$ cat src/rtl/det_event_logger_if.sv
// Bundle between det_event_logger and its detector/reader.
// Carries the detection strobe, the clear, and the timestamp read port.
interface det_event_logger_if #(
  parameter int TS_W  = 16,
  parameter int CNT_W = 8
);
  logic             det;
  logic             clr;
  logic             ev_ready;
  logic             ev_valid;
  logic [TS_W-1:0]  ev_ts;
  logic [CNT_W-1:0] ev_cnt;
  logic             full;
  logic             ovf;

  // An entry transfers at a rising edge where ev_valid and ev_ready are both 1.
  // ev_valid never depends on ev_ready. While ev_valid is 1 and ev_ready is 0,
  // ev_ts holds steady.
  modport master (
    output det, clr, ev_ready,
    input  ev_valid, ev_ts, ev_cnt, full, ovf
  );

  modport slave (
    input  det, clr, ev_ready,
    output ev_valid, ev_ts, ev_cnt, full, ovf
  );
endinterface

$ cat src/rtl/det_event_logger.sv
// Timestamps detector strobes into a first-word-fall-through FIFO and counts them.
// Optional macro DET_EDGE_EN: qualify det on its rising edge only.
module det_event_logger #(
  parameter int TS_W  = 16,
  parameter int DEPTH = 4,
  parameter int CNT_W = 8
) (
  input  logic             clk,
  input  logic             rst,
  det_event_logger_if.slave bus,
  output logic [1:0]       dbg_state_o,
  output logic [TS_W-1:0]  dbg_ts_o
);
  localparam int PW = (DEPTH > 1) ? $clog2(DEPTH) : 1;

  typedef enum logic [1:0] {
    ST_EMPTY   = 2'd0,
    ST_PARTIAL = 2'd1,
    ST_FULL    = 2'd2
  } state_t;

  state_t           state_q, state_d;
  logic [PW-1:0]    wr_ptr_q, wr_ptr_d;
  logic [PW-1:0]    rd_ptr_q, rd_ptr_d;
  logic [PW-1:0]    wr_ptr_inc, rd_ptr_inc;
  logic [TS_W-1:0]  ts_q, ts_d;
  logic [CNT_W-1:0] cnt_q, cnt_d;
  logic             ovf_q, ovf_d;
  logic [TS_W-1:0]  mem_q [DEPTH];

  logic det_qual;
  logic event_w;
  logic pop_w;
  logic wr_en;
  logic drop_w;

`ifdef DET_EDGE_EN
  logic det_q, det_d;

  always_comb det_d = bus.clr ? 1'b0 : bus.det;

  always_ff @(posedge clk or posedge rst) begin
    if (rst) det_q <= 1'b0;
    else     det_q <= det_d;
  end

  assign det_qual = bus.det & ~det_q;
`else
  assign det_qual = bus.det;
`endif

  // clr masks both sides of the FIFO so a coincident strobe or pop is discarded.
  assign event_w    = det_qual & ~bus.clr;
  assign pop_w      = (state_q != ST_EMPTY) & bus.ev_ready & ~bus.clr;
  assign wr_en      = event_w & ((state_q != ST_FULL) | pop_w);
  assign drop_w     = event_w & (state_q == ST_FULL) & ~pop_w;
  assign wr_ptr_inc = wr_ptr_q + PW'(1);
  assign rd_ptr_inc = rd_ptr_q + PW'(1);

  always_comb begin
    state_d = state_q;
    if (bus.clr) begin
      state_d = ST_EMPTY;
    end else begin
      case (state_q)
        ST_EMPTY: begin
          if (wr_en) state_d = ST_PARTIAL;
        end
        ST_PARTIAL: begin
          if (wr_en && !pop_w && (wr_ptr_inc == rd_ptr_q))
            state_d = ST_FULL;
          else if (pop_w && !wr_en && (rd_ptr_inc == wr_ptr_q))
            state_d = ST_EMPTY;
        end
        ST_FULL: begin
          if (pop_w && !wr_en) state_d = ST_PARTIAL;
        end
        default: state_d = ST_EMPTY;
      endcase
    end
  end

  always_comb begin
    wr_ptr_d = wr_ptr_q;
    rd_ptr_d = rd_ptr_q;
    cnt_d    = cnt_q;
    ovf_d    = ovf_q;
    ts_d     = ts_q + TS_W'(1);
    if (bus.clr) begin
      wr_ptr_d = '0;
      rd_ptr_d = '0;
      cnt_d    = '0;
      ovf_d    = 1'b0;
      ts_d     = '0;
    end else begin
      if (wr_en)  wr_ptr_d = wr_ptr_inc;
      if (pop_w)  rd_ptr_d = rd_ptr_inc;
      if (event_w && (cnt_q != {CNT_W{1'b1}})) cnt_d = cnt_q + CNT_W'(1);
      if (drop_w) ovf_d = 1'b1;
    end
  end

  always_ff @(posedge clk or posedge rst) begin
    if (rst) begin
      state_q  <= ST_EMPTY;
      wr_ptr_q <= '0;
      rd_ptr_q <= '0;
      ts_q     <= '0;
      cnt_q    <= '0;
      ovf_q    <= 1'b0;
    end else begin
      state_q  <= state_d;
      wr_ptr_q <= wr_ptr_d;
      rd_ptr_q <= rd_ptr_d;
      ts_q     <= ts_d;
      cnt_q    <= cnt_d;
      ovf_q    <= ovf_d;
    end
  end

  // Storage is cleared on reset so ev_ts reads 0 straight out of reset.
  always_ff @(posedge clk or posedge rst) begin
    if (rst) begin
      for (int i = 0; i < DEPTH; i++) mem_q[i] <= '0;
    end else if (wr_en) begin
      mem_q[wr_ptr_q] <= ts_q;
    end
  end

  assign bus.ev_valid = (state_q != ST_EMPTY);
  assign bus.full     = (state_q == ST_FULL);
  assign bus.ev_ts    = mem_q[rd_ptr_q];
  assign bus.ev_cnt   = cnt_q;
  assign bus.ovf      = ovf_q;
  assign dbg_state_o  = state_q;
  assign dbg_ts_o     = ts_q;
endmodule

$ cat src/flat_wrapper.sv
// flat-port wrapper written by rule: the top's interface ports become plain ports
module det_event_logger_flat 
#(
  parameter int TS_W  = 16,
  parameter int DEPTH = 4,
  parameter int CNT_W = 8
)
  (clk, rst, dbg_state_o, dbg_ts_o, bus_det, bus_clr, bus_ev_ready, bus_ev_valid, bus_ev_ts, bus_ev_cnt, bus_full, bus_ovf);
  det_event_logger_if #(.TS_W(TS_W), .CNT_W(CNT_W)) bus_i ();
  input  logic clk;
  input  logic rst;
  output logic [1:0] dbg_state_o;
  output logic [TS_W-1:0] dbg_ts_o;
  input wire logic [$bits(bus_i.det)-1:0] bus_det;
  input wire logic [$bits(bus_i.clr)-1:0] bus_clr;
  input wire logic [$bits(bus_i.ev_ready)-1:0] bus_ev_ready;
  output wire logic [$bits(bus_i.ev_valid)-1:0] bus_ev_valid;
  output wire logic [$bits(bus_i.ev_ts)-1:0] bus_ev_ts;
  output wire logic [$bits(bus_i.ev_cnt)-1:0] bus_ev_cnt;
  output wire logic [$bits(bus_i.full)-1:0] bus_full;
  output wire logic [$bits(bus_i.ovf)-1:0] bus_ovf;
  assign bus_i.det = bus_det;
  assign bus_i.clr = bus_clr;
  assign bus_i.ev_ready = bus_ev_ready;
  assign bus_ev_valid = bus_i.ev_valid;
  assign bus_ev_ts = bus_i.ev_ts;
  assign bus_ev_cnt = bus_i.ev_cnt;
  assign bus_full = bus_i.full;
  assign bus_ovf = bus_i.ovf;
  det_event_logger #(.TS_W(TS_W), .DEPTH(DEPTH), .CNT_W(CNT_W)) u_core (.clk(clk), .rst(rst), .bus(bus_i), .dbg_state_o(dbg_state_o), .dbg_ts_o(dbg_ts_o));
endmodule
$ cat config.mk
export PLATFORM = asap7
export DESIGN_NAME = det_event_logger_flat
export DESIGN_NICKNAME = d
export VERILOG_FILES = /design/src/rtl/det_event_logger_if.sv /design/src/rtl/det_event_logger.sv /design/src/flat_wrapper.sv
export SDC_FILE = /design/constraint.sdc
export NUM_CORES = 1
export LEC_CHECK = 0
export BUFFER_PORTS_ARGS = -buffer_cell BUFx2_ASAP7_75t_R
export CAP_MARGIN = 20
export CORE_MARGIN = 3
export CORE_UTILIZATION = 52
export CORNER = BC
export DETAILED_ROUTE_END_ITERATION = 7
export PLACE_DENSITY = 0.76
export SLEW_MARGIN = 40
export SYNTH_ARGS = -nofsm -noshare
export SYNTH_HDL_FRONTEND = slang
export SYNTH_SLANG_ARGS = --single-unit
$ cat constraint.sdc
# times in ps, capacitances in fF
create_clock -name clk -period 190 [get_ports clk]
set_input_delay 38 -clock clk [delete_from_list [all_inputs] [get_ports clk]]
set_output_delay 38 -clock clk [all_outputs]
set_load 0.5 [all_outputs]
==> Yosys cells after proc, flatten, opt, wreduce, memory -nomap -nowiden <==
Index checks and enable logic that the tools add are counted.
{ "word_totals": {"output_inout_bits": 45, "register_bits": 95, "word_cells": 73} }
{ "op_classes": {"n_lt_le_gt_ge": 3, "addsub": 4, "reduce_logical": 15, "n_mux": 21, "bitwise_logic": 11, "n_eq_ne": 9} }
{ "ops": {"columns": ["operator", "n"], "rows": [
  ["bitwise mux 64 bit", 1],
  ["two-way mux 16 bit", 4],
  ["binary-select mux 16 bit (select 2 bit)", 1],
  ["demux 16 bit (select 2 bit)", 1],
  ["two-way mux 2 bit", 9],
  ["adder 16 x 1 -> 16 bit (second input constant)", 1],
  ["two-way mux 8 bit", 2],
  ["nonzero test 2 bit", 5],
  ["adder 8 x 1 -> 8 bit (second input constant)", 1],
  ["inequality test 8 bit (second input constant)", 1],
  ["AND 1 bit", 6],
  [">= comparator 3 bit (second input constant)", 2],
  ["logical AND 1 bit", 6],
  ["inequality test 3 x 2 -> 1 bit (second input constant)", 2],
  ["inverter 2 -> 3 bit", 2],
  ["one-hot mux 2 bit (3 select lines)", 1],
  ["adder 2 x 1 -> 2 bit (second input constant)", 2],
  ["equality test 2 bit", 2],
  ["inequality test 4 x 2 -> 1 bit (second input constant)", 1],
  ["< comparator 3 x 1 -> 1 bit (second input constant)", 1],
  ["AND reduction 3 bit", 1],
  ["equality test 2 x 1 -> 1 bit (second input constant)", 1],
  ["equality test 2 bit (second input constant)", 1],
  ["logical NOT 1 bit", 2],
  ["5 further kinds", 7]
]} }

==> Longest topological paths before layout <==
Gate-level depths: netlist of the first run.
{ "logic_depth": {"word_depth": 12, "depth_mapped": 8, "ltp_nobuf": 5} }

==> Worst setup path before layout of the first run <==
Ideal clock, no wire load.
{ "synth_path": {"path_type": "register to register", "start": "reg u_core.ts_q[0] (netlist: u_core.dbg_ts_o[0])", "end": "reg u_core.ts_q[15] (netlist: u_core.dbg_ts_o[15])", "stages_incl_launch_ff": 6, "path_slack_ps": -6.5, "setup_time_ps": 14.8, "period_less_slack_ps": 196.5, "t_arrival_ps": 181.7, "t_required_ps": 175.2, "path_buffers": 0, "cell_sequence": "DFFASRHQNx1 OR4x2 OR3x1 OR3x2 OAI21x1 AND3x2"} }
{ "synth_via": {"elab_chain_cells": 2} }
{ "synth_rtl": {"columns": ["item", "line_no", "source"], "rows": [
  ["start, declared", "det_event_logger.sv:26", "logic [TS_W-1:0] ts_q, ts_d;"],
  ["start signal, assigned", "det_event_logger.sv:115", "ts_q <= ts_d;"],
  ["adder 16 x 1 -> 16 bit", "det_event_logger.sv:88", "ts_d = ts_q + TS_W'(1);"],
  ["two-way mux 16 bit", "det_event_logger.sv:89", "if (bus.clr) begin"],
  ["named net u_core.ts_d[15]", "det_event_logger.sv:26", null]
]} }
The timed path passes the listed nets, and every way through them passes these cells.
A chain may end at the register's enable or synchronous reset.

==> Final worst setup path of the first run <==
{ "layout_path": {"start": "reg u_core.rd_ptr_q[0]", "end": "out bus_ev_ts[6]"} }
{ "layout_via": {"elab_chain_cells": 4} }
{ "layout_rtl": {"columns": ["item", "line_no", "source"], "rows": [
  ["start, declared", "det_event_logger.sv:24", "logic [PW-1:0] rd_ptr_q, rd_ptr_d;"],
  ["start signal, assigned", "det_event_logger.sv:114", "rd_ptr_q <= rd_ptr_d;"],
  ["inverter 2 -> 3 bit (implied by the code)", "det_event_logger.sv:132", "assign bus.ev_ts = mem_q[rd_ptr_q];"],
  ["binary-select mux 16 bit (select 2 bit)", "det_event_logger.sv:132", null],
  ["two-way mux 16 bit (implied by the code) (2 in a row)", "det_event_logger.sv:132", null],
  ["end, declared", "flat_wrapper.sv:18", "output wire logic [$bits(bus_i.ev_ts)-1:0] bus_ev_ts;"]
]} }
No other way between the ends. The select of a mux whose other input is x is not followed.

==> flow_summary.toml, run 1 <==
[floorplanning]
die_h_um = 17.7
die_w_um = 17.7
rows = 42
num_io_pins = 50
start_util = 0.540
coreArea_um2 = 133
die_area_um2 = 315

[worst_setup_path]
critical_path.max_stage_delay_ps = 48
cp_max_fo = 12
crit_chain = "BUFx6f > BUFx4f > OA211x2 > AO21x1 > BUFx3"
startpoint_type = "register"
path_buf_inv = 3
reg2regPathDepth = 6
reg2reg_from = "u_core.rd_ptr_q[1]$_DFFE_PP0P_"
critical_path_class = "reg2out"
cpMaxStageDelayCell = "DFFASRHQNx1"
cpLargestDelayFamily = "buffers and inverters"
crit_path_end_kind = "primary output"
worstPathRequired_ps = 152
arrival_ps = 195
cp.depth = 5
crit_path_start = "u_core.rd_ptr_q[0]$_DFFE_PP0P_"

[clock_network]
h-tree-depth = 3
cts_num_sinks = 95
cts_buffer_depth = 2
cts_tree = "built"
clkTransAtPathRegs_ps = 20
root_buffer = "BUFx4"
clk_latency_ps = 49
cts_buffers = 9

[timing]
final_hold_viol_count = 0
fin_skew_ps = 3.44
final.setup.worst_slack_ps = -42.9
setup_viol = 16
whs_ps = 9.59
post-route-min-period_ps = 233
tightestPinTransition_ps = 65.3
slew_violations = 0
max_slew_margin = 0.796
rsz0062_at_grt = "yes"
fin_tns_setup_ps = -666
max_freq_mhz = 4290
final.period_utilization = 1.23

[place]
dpl.cell_count = 738
gp_congestion = 0.544
dpl_cell_area_um2 = 84.2
io_buffers = 49
pre_cts_slack_ps = 2.68
dp_hpwl_mm = 1.10

[synth]
synth_cell_types = 28
synth_warnings = 1
syn_area_um2 = 71.8
synth-seq-cells = 95
synth_xor_area_frac = 0.0179
synth_compound_area_frac = 0.195
netlist_instances = 496
yosysSeqAreaShare = 0.502
syn_avg_cell_area_um2 = 0.145
synth_comb_area_leader = "simple AND/OR/NAND/NOR gates"
synth_fa_ha_area_frac = 0
synthSimpleGateAreaFrac = 0.221

[route]
num_vias = 5150
drc = 0
wirelength_mm = 1.59
via_per_inst = 6.72
post_drt_wl_per_cell_um = 2.07
first_iter_violations = 72
final_antenna_net_count = 0
wl_m2_um = 549
wl_m4_um = 171
first_pass_iters = 4
m3_length_um = 828

[power_and_ir_drop]
power.leakage_nw = 48.7
ir_worst_vdd_v = 0.00828
power.total_mw = 2.32
power.density_nw_per_um2 = 26200

[run]
maxCapViolCount = 0

[finish]
antenna_cells = 0
nets = 683
layout-drive-gt1-share = 0.383
fillers = 689
syn2layout_area_growth_pct = 23.1
fin_util = 0.665
final_cells = 766
final_area_um2 = 88.3

[global_routing]
grt_pass1_wl_mm = 2.45
grtUsageTotal = 0.0597
grt_pass1_vias = 4627
grt_max_degree = 33
grt_overflow_total = 0

[outcome]
status = "complete, but fails checks"
violations = "setup timing"

[worst_hold_path]
hp-class = "in2async"
where the power goes:
group / internal (mW) / leakage (nW) / total (mW) / switching [mW]
logic: 0.455 / 36.3 / 0.752 / 0.297
registers: 0.915 / 10.9 / 1.08 / 0.166
clock network: 0.242 / 1.57 / 0.486 / 0.243
total: 1.61 / 48.7 / 2.32 / 0.707
synthesized netlist by cell type (all sizes together):
library cell,instances,area [um^2]
BUF,28,2.23
AND5,1,0.117
DFFASRHQN,95,36.0
AOI21,4,0.467
AND2,9,0.787
OR2,21,1.84
AND3,19,1.68
OR5,2,0.233
TIEHI,1,0.0437
NOR2,4,0.350
OAI21,21,2.45
XNOR2,6,0.962
OR3,17,1.50
XOR2,2,0.321
OA211,17,1.98
INV,52,2.35
OR4,10,1.04
NAND2,95,8.31
OA21,69,7.04
AO33,1,0.146
AO21,22,1.92
sequential cells by signal, summed over array words and instances, names as in the netlist:
name and cells:
u_core.dbg_ts_o 16, u_core.rd_ptr_q 2, u_core.dbg_state_o 2, u_core.bus.ev_cnt 8, u_core.bus.ovf 1, u_core.wr_ptr_q 2, u_core.mem_q 64
worst paths after layout:
| kind | end | slack [ps] |
|---|---|---|
| setup / recovery | bus_ev_ts[6] | -43 |
| hold / removal | u_core.mem_q[19]$_DFFE_PP0P_ | 10 |
| setup reg to reg | u_core.dbg_state_o[0]$_DFFE_PP0P_ | 1 |
| hold reg to reg | u_core.dbg_ts_o[12]$_DFF_PP0_ | 43 |
| max in group asynchronous | u_core.mem_q[40]$_DFFE_PP0P_ | 120 |
| min in group clk | u_core.dbg_state_o[1]$_DFFE_PP0P_ | 11 |
repair_timing:
item / CTS / global route
setup buffers: 5 / 2
endpoints found under the setup margin: 19 / 28
hold buffers: 1 / 0
cloned: 5 / 1
pin swaps: 2 / 9
endpoints found under the hold margin: 6 / 0
resized for setup: 32 / 16
tightest hold or removal path: stages:
cell and delay [ps]:
BUFx2 10, BUFx2 13, INVx2 23
final cells by class:
class	instances	area, um^2	share of cell area
clock inverter	1	0.102	0.00116
sequential	95	36.0	0.408
tap	84	2.45	0.0277
timing repair buffer	105	9.96	0.113
inverter	52	2.49	0.0282
clock buffer	14	1.81	0.0205
multi-input combinational	320	31.3	0.355
tie	95	4.16	0.0470
cells by family after synthesis:
logic type,Yosys count
AO/OA/AOI/OAI,134
XOR/XNOR,8
buffers and inverters,80
AND/OR/NAND/NOR,178
other,1
flip-flops,95
routing by layer:
metal  GRT usage  vias to the layer above
M5        0.0162                        2
M4        0.0185                       50
M6             0                        0
M3         0.126                      316
M7             0                        -
M2         0.128                     2885
M1             -                     1897
placed cells by master (no fill, tap or decap), types with 17 or more instances in the layout:
| cell | n |
|---|---|
| OA211x2 | 17 |
| OAI21x1 | 21 |
| TIEHIx1 | 95 |
| BUFx2 | 38 |
| OA21x2 | 69 |
| NAND2x1 | 93 |
| DFFASRHQNx1 | 95 |
| AO21x1 | 22 |
| AND3x1 | 17 |
| INVx1 | 43 |
| BUFx3 | 48 |
| OR2x2 | 21 |
No activity file was read; power rests on OpenSTA's default activity.
==> inputs of run 2 (changes only) <==
--- a/config.mk
+++ b/config.mk
@@ -12,6 +12,7 @@
 export CORNER = BC
 export DETAILED_ROUTE_END_ITERATION = 7
 export PLACE_DENSITY = 0.76
+export SETUP_SLACK_MARGIN = 30.0
 export SLEW_MARGIN = 40
 export SYNTH_ARGS = -nofsm -noshare
 export SYNTH_HDL_FRONTEND = slang
==> flow_summary.toml, run 2 (synthesis gave the netlist of run 1 again) <==
[global_routing]
grt_pass1_vias = 5286
grtUsageTotal = 0.0712
grt_max_degree = 39
grt_pass1_wl_mm = 2.91
grt_overflow_total = 0

[finish]
final_common_cell = "BUFx3"
fillers = 568
nets = 764
layout-drive-gt1-share = 0.548
final-seq-area_um2 = 36.0
final_cells = 848
syn2layout_area_growth_pct = 41.8
largest_reg_flops = 64
antenna_cells = 0
multiInputGateArea_um2 = 34.7
final_area_um2 = 102
final_cell_mix = "132 x BUFx3, 95 x DFFASRHQNx1, 95 x TIEHIx1, 69 x OA21x2, 57 x NAND2x2"
largest-register = "u_core.mem_q"

[worst_setup_path]
r2r_slack_ps = -7
critical_path.max_stage_delay_ps = 44
crit_chain = "BUFx6f > BUFx12f > NAND2x1 > OA211x2 > AO21x1 > BUFx3"
cpMaxStageDelayCell = "DFFASRHQNx1"
crit_path_start = "u_core.rd_ptr_q[0]$_DFFE_PP0P_"
reg2regPathDepth = 7
crit_path_end_kind = "primary output"
reg2reg_from = "u_core.dbg_state_o[0]$_DFFE_PP0P_"
critical_path_class = "reg2out"
arrival_ps = 195
startpoint_type = "register"
worstPathRequired_ps = 152
setup.worst_path.end = "bus_ev_ts[11]"
timing.rr.end = "u_core.mem_q[27]$_DFFE_PP0P_"
cp_max_fo = 14

[floorplanning]
coreArea_um2 = 133
die_area_um2 = 315
num_io_pins = 50
die_h_um = 17.7
rows = 42
die_w_um = 17.7
start_util = 0.540

[power_and_ir_drop]
power.leakage_nw = 69.4
ir_worst_vdd_v = 0.00825
power.density_nw_per_um2 = 25000

[clock_network]
cts_buffer_depth = 2
clkTransAtPathRegs_ps = 22
root_buffer = "BUFx4"
clk_latency_ps = 49
cts_tree = "built"
h-tree-depth = 3
cts_buffers = 9
cts_num_sinks = 95

[timing]
slew_violations = 0
max_freq_mhz = 4280
final_hold_viol_count = 0
max_slew_margin = 0.808
fin_tns_setup_ps = -738
setup_viol = 42
tightestPinTransition_ps = 61.6
fin_skew_ps = 3.31
rsz0062_at_grt = "yes"
post-route-min-period_ps = 233
final.setup.worst_slack_ps = -43.5
final.period_utilization = 1.23

[route]
num_vias = 5749
via_per_inst = 6.78
wirelength_mm = 1.89
final_antenna_net_count = 0
first_pass_iters = 5
drc = 0
first_iter_violations = 149
post_drt_wl_per_cell_um = 2.23

[place]
dp_hpwl_mm = 1.05
dpl.cell_count = 733
dpl_cell_area_um2 = 84.1
pre_cts_slack_ps = -2.67
io_buffers = 49
gp_congestion = 0.554

[worst_hold_path]
hp-class = "in2async"

[outcome]
status = "complete, but fails checks"
violations = "setup timing"

[run]
maxCapViolCount = 0
-- run 2: cell count changes in the layout (fill, tap and decap cells not counted), moves of 10 or more --
cell     change
INVx3       +10
BUFx2       -28
NAND2x1     -55
BUFx6f      +18
NAND2x2     +55
INVx1       -18
BUFx3       +84
-- run 2: what timing repair did --
action / 4_1_cts / 5_1_grt
setup endpoints to repair: 125 / 130
setup buffers: 70 / 15
pin swaps: 40 / 28
hold buffers: 1 / 0
hold endpoints to repair: 10 / 0
gates resized for setup: 136 / 42
gates cloned: 13 / 0
-- run 2: how the worst min path moves through the flow --
| stage | slack (ps) | end | depth (start not counted) | from |
|---|---|---|---|---|
| after floorplan | 41 | u_core.dbg_ts_o[12]$_DFF_PP0_ | 1 | u_core.dbg_ts_o[12]$_DFF_PP0_ |
| after global placement | 43 | u_core.dbg_ts_o[12]$_DFF_PP0_ | 1 | u_core.dbg_ts_o[12]$_DFF_PP0_ |
| after detailed placement | 43 | u_core.dbg_ts_o[12]$_DFF_PP0_ | 1 | u_core.dbg_ts_o[12]$_DFF_PP0_ |
| after CTS | 4 | u_core.mem_q[35]$_DFFE_PP0P_ | 3 | rst |
| after global routing | 3 | u_core.mem_q[35]$_DFFE_PP0P_ | 3 | rst |
| final | 6 | u_core.mem_q[35]$_DFFE_PP0P_ | 3 | rst |
-- run 2: routing by layer --
metal  routed length [um]  track usage  vias to the layer above
M1                      -            -                     2060
M2                    566        0.150                     3170
M3                   1030        0.157                      458
M4                    252       0.0209                       61
M5                     40       0.0144                        0
M6                      0            0                        0
M7                      0            0                        -
-- run 2: metrics by stage --
stage | total power [mW] | hold WS [ps] | util
after floorplan | 1.68 | 40.5 | -
after global placement | 1.79 | 42.5 | 0.633
after detailed placement | 1.81 | 42.7 | 0.633
after CTS | 2.46 | 4.41 | 0.740
after global routing | 2.62 | 3.34 | 0.766
final | 2.55 | 5.65 | 0.766
-- run 2: area by class of cell --
cell class              count  area share
inverters                  52      0.0286
flip-flops and latches     95       0.354
clock buffers              14      0.0199
repair buffers            186       0.190
well taps                  84      0.0241
clock inverters             2     0.00172
multi-input cells         320       0.341
tie cells                  95      0.0408
-- run 2: worst max-delay path, delay by kind of cell, from the launching register on --
family / cells / cell delay [ps]
flip-flops: 1 / 44
buffers and inverters: 3 / 48
AO/OA/AOI/OAI: 2 / 43
AND/OR/NAND/NOR: 1 / 7
-- run 2: report_power, final --
group          internal [mW]  total, mW  switching (mW)  leakage [nW]
Sequential             0.914       1.14           0.224          10.9
Clock                  0.285      0.546           0.261          1.88
Combinational          0.542      0.862           0.320          56.7
Total                   1.74       2.55           0.804          69.4
==> inputs of run 3 (changes only) <==
--- a/config.mk
+++ b/config.mk
@@ -7,12 +7,15 @@
 export LEC_CHECK = 0
 export BUFFER_PORTS_ARGS = -buffer_cell BUFx2_ASAP7_75t_R
 export CAP_MARGIN = 20
+export CELL_PAD_IN_SITES_DETAIL_PLACEMENT = 1
+export CELL_PAD_IN_SITES_GLOBAL_PLACEMENT = 1
 export CORE_MARGIN = 3
-export CORE_UTILIZATION = 52
+export CORE_UTILIZATION = 44
 export CORNER = BC
 export DETAILED_ROUTE_END_ITERATION = 7
-export PLACE_DENSITY = 0.76
+export PLACE_DENSITY_LB_ADDON = 0.1
 export SETUP_SLACK_MARGIN = 30.0
+export SKIP_CTS_REPAIR_TIMING = 1
 export SLEW_MARGIN = 40
 export SYNTH_ARGS = -nofsm -noshare
 export SYNTH_HDL_FRONTEND = slang
==> flow_summary.toml, run 3 (synthesis gave the netlist of run 1 again) <==
[worst_setup_path]
cp_max_fo = 44
critical_path.max_stage_delay_ps = 53
arrival_ps = 222
path_buf_inv = 2
crit_path_end_kind = "primary output"
critical_path_class = "reg2out"
cpLargestDelayFamily = "flip-flops"
startpoint_type = "register"
crit_chain = "BUFx24 > NAND2x1 > OA211x2 > AO21x1 > BUFx2"
worstPathRequired_ps = 152
cpMaxStageDelayCell = "DFFASRHQNx1"

[finish]
nets = 742
final_common_cell = "BUFx3"
layout-drive-gt1-share = 0.543
fin_util = 0.626
antenna_cells = 0
syn2layout_area_growth_pct = 38.1
largest-register = "u_core.mem_q"
final_cells = 833
final_cell_mix = "107 x BUFx3, 95 x DFFASRHQNx1, 95 x TIEHIx1, 69 x OA21x2, 63 x NAND2x2"
final_area_um2 = 99.1
largest_reg_flops = 64

[clock_network]
clk_latency_ps = 50
cts_tree = "built"
cts_buffers = 9
root_buffer = "BUFx4"
clkTransAtPathRegs_ps = 20
h-tree-depth = 3
cts_buffer_depth = 2
cts_num_sinks = 95

[outcome]
status = "complete, but fails checks"
violations = "setup timing"

[route]
via_per_inst = 6.62
post_drt_wl_per_cell_um = 2.26
top_layer = "M5"
wirelength_mm = 1.88
num_vias = 5518
final_antenna_net_count = 0
drc = 0
wl_m4_um = 149
first_iter_violations = 123
first_pass_iters = 3
m3_length_mm = 1.00
wl_m2_um = 684

[global_routing]
grt_overflow_total = 0
grtUsageTotal = 0.0577
grt_pass1_wl_mm = 2.59
grt_max_degree = 71
grt_pass1_vias = 4887

[timing]
tightestPinTransition_ps = 139
fin_tns_setup_ps = -930
setup_viol = 18
final.setup.worst_slack_ps = -69.8
slew_violations = 0
final_hold_viol_count = 0
whs_ps = 5.09
post-route-min-period_ps = 260
max_freq_mhz = 3850
rsz0062_at_grt = "yes"
final.period_utilization = 1.37
fin_skew_ps = 3.99
max_slew_margin = 0.567

[worst_hold_path]
hp-class = "in2async"

[power_and_ir_drop]
power.leakage_nw = 64.3
ir_worst_vdd_v = 0.00602
power.density_nw_per_um2 = 24900

[run]
maxCapViolCount = 0

[place]
dpl.cell_count = 748
io_buffers = 49
dpl_cell_area_um2 = 84.9
gp_congestion = 0.543
dp_hpwl_mm = 1.21

[floorplanning]
die_h_um = 18.8
start_util = 0.453
num_io_pins = 50
rows = 46
die_w_um = 18.8
coreArea_um2 = 158
die_area_um2 = 352
-- run 3: cell count changes in the layout (fill, tap and decap cells not counted), moves of 2 or more --
cell	delta
INVx3	-5
INVx4	+5
BUFx3	-25
BUFx8	+2
NAND2x1	-6
BUFx12f	-6
NAND2x2	+6
BUFx2	+12
BUFx6f	-2
BUFx12	-3
-- run 3: power breakdown --
group,internal (mW),switching (mW),total (mW)
clock,0.225,0.254,0.479
combinational,0.530,0.312,0.842
sequential,0.915,0.232,1.15
total,1.67,0.798,2.47
-- run 3: routing by layer --
layer,GRT usage,vias to the layer above
M7,0,-
M2,0.127,3200
M5,0.0144,0
M1,-,2015
M6,0,0
M4,0.0165,43
M3,0.121,260
-- run 3: cell type report --
class | count | area [um^2]
Sequential cell | 95 | 36.0
Inverter | 52 | 2.96
Multi-Input combinational cell | 320 | 35.1
Timing Repair Buffer | 164 | 16.4
Fill cell | 1129 | 59.2
Tap cell | 92 | 2.68
Clock inverter | 2 | 0.146
Clock buffer | 13 | 1.68
Tie cell | 95 | 4.16
-- run 3: worst paths after layout --
check,to,slack (ps),startpoint,cells past startpoint
max in group asynchronous,u_core.mem_q[15]$_DFFE_PP0P_,137,rst,3
min in group clk,u_core.dbg_state_o[1]$_DFFE_PP0P_,15,bus_clr,3
min reg2reg,u_core.mem_q[40]$_DFFE_PP0P_,49,u_core.mem_q[40]$_DFFE_PP0P_,2
max,bus_ev_ts[14],-70,u_core.rd_ptr_q[0]$_DFFE_PP0P_,5
min,u_core.mem_q[3]$_DFFE_PP0P_,5,rst,3
max reg2reg,u_core.dbg_state_o[0]$_DFFE_PP0P_,-2,u_core.rd_ptr_q[1]$_DFFE_PP0P_,6
-- run 3: tightest hold or removal path, cell delays in order --
cell	delay, ps
BUFx2	11
INVx2	6
BUFx6f	24
-- run 3: metrics by stage --
step / worst slack, ps / total power, mW
2_1_floorplan: -6.11 / 1.68
3_3_place_gp: 5.58 / 1.80
3_5_place_dp: 1.65 / 1.82
4_1_cts: -52.8 / 2.28
5_1_grt: -75.8 / 2.55
6_report: -69.8 / 2.47
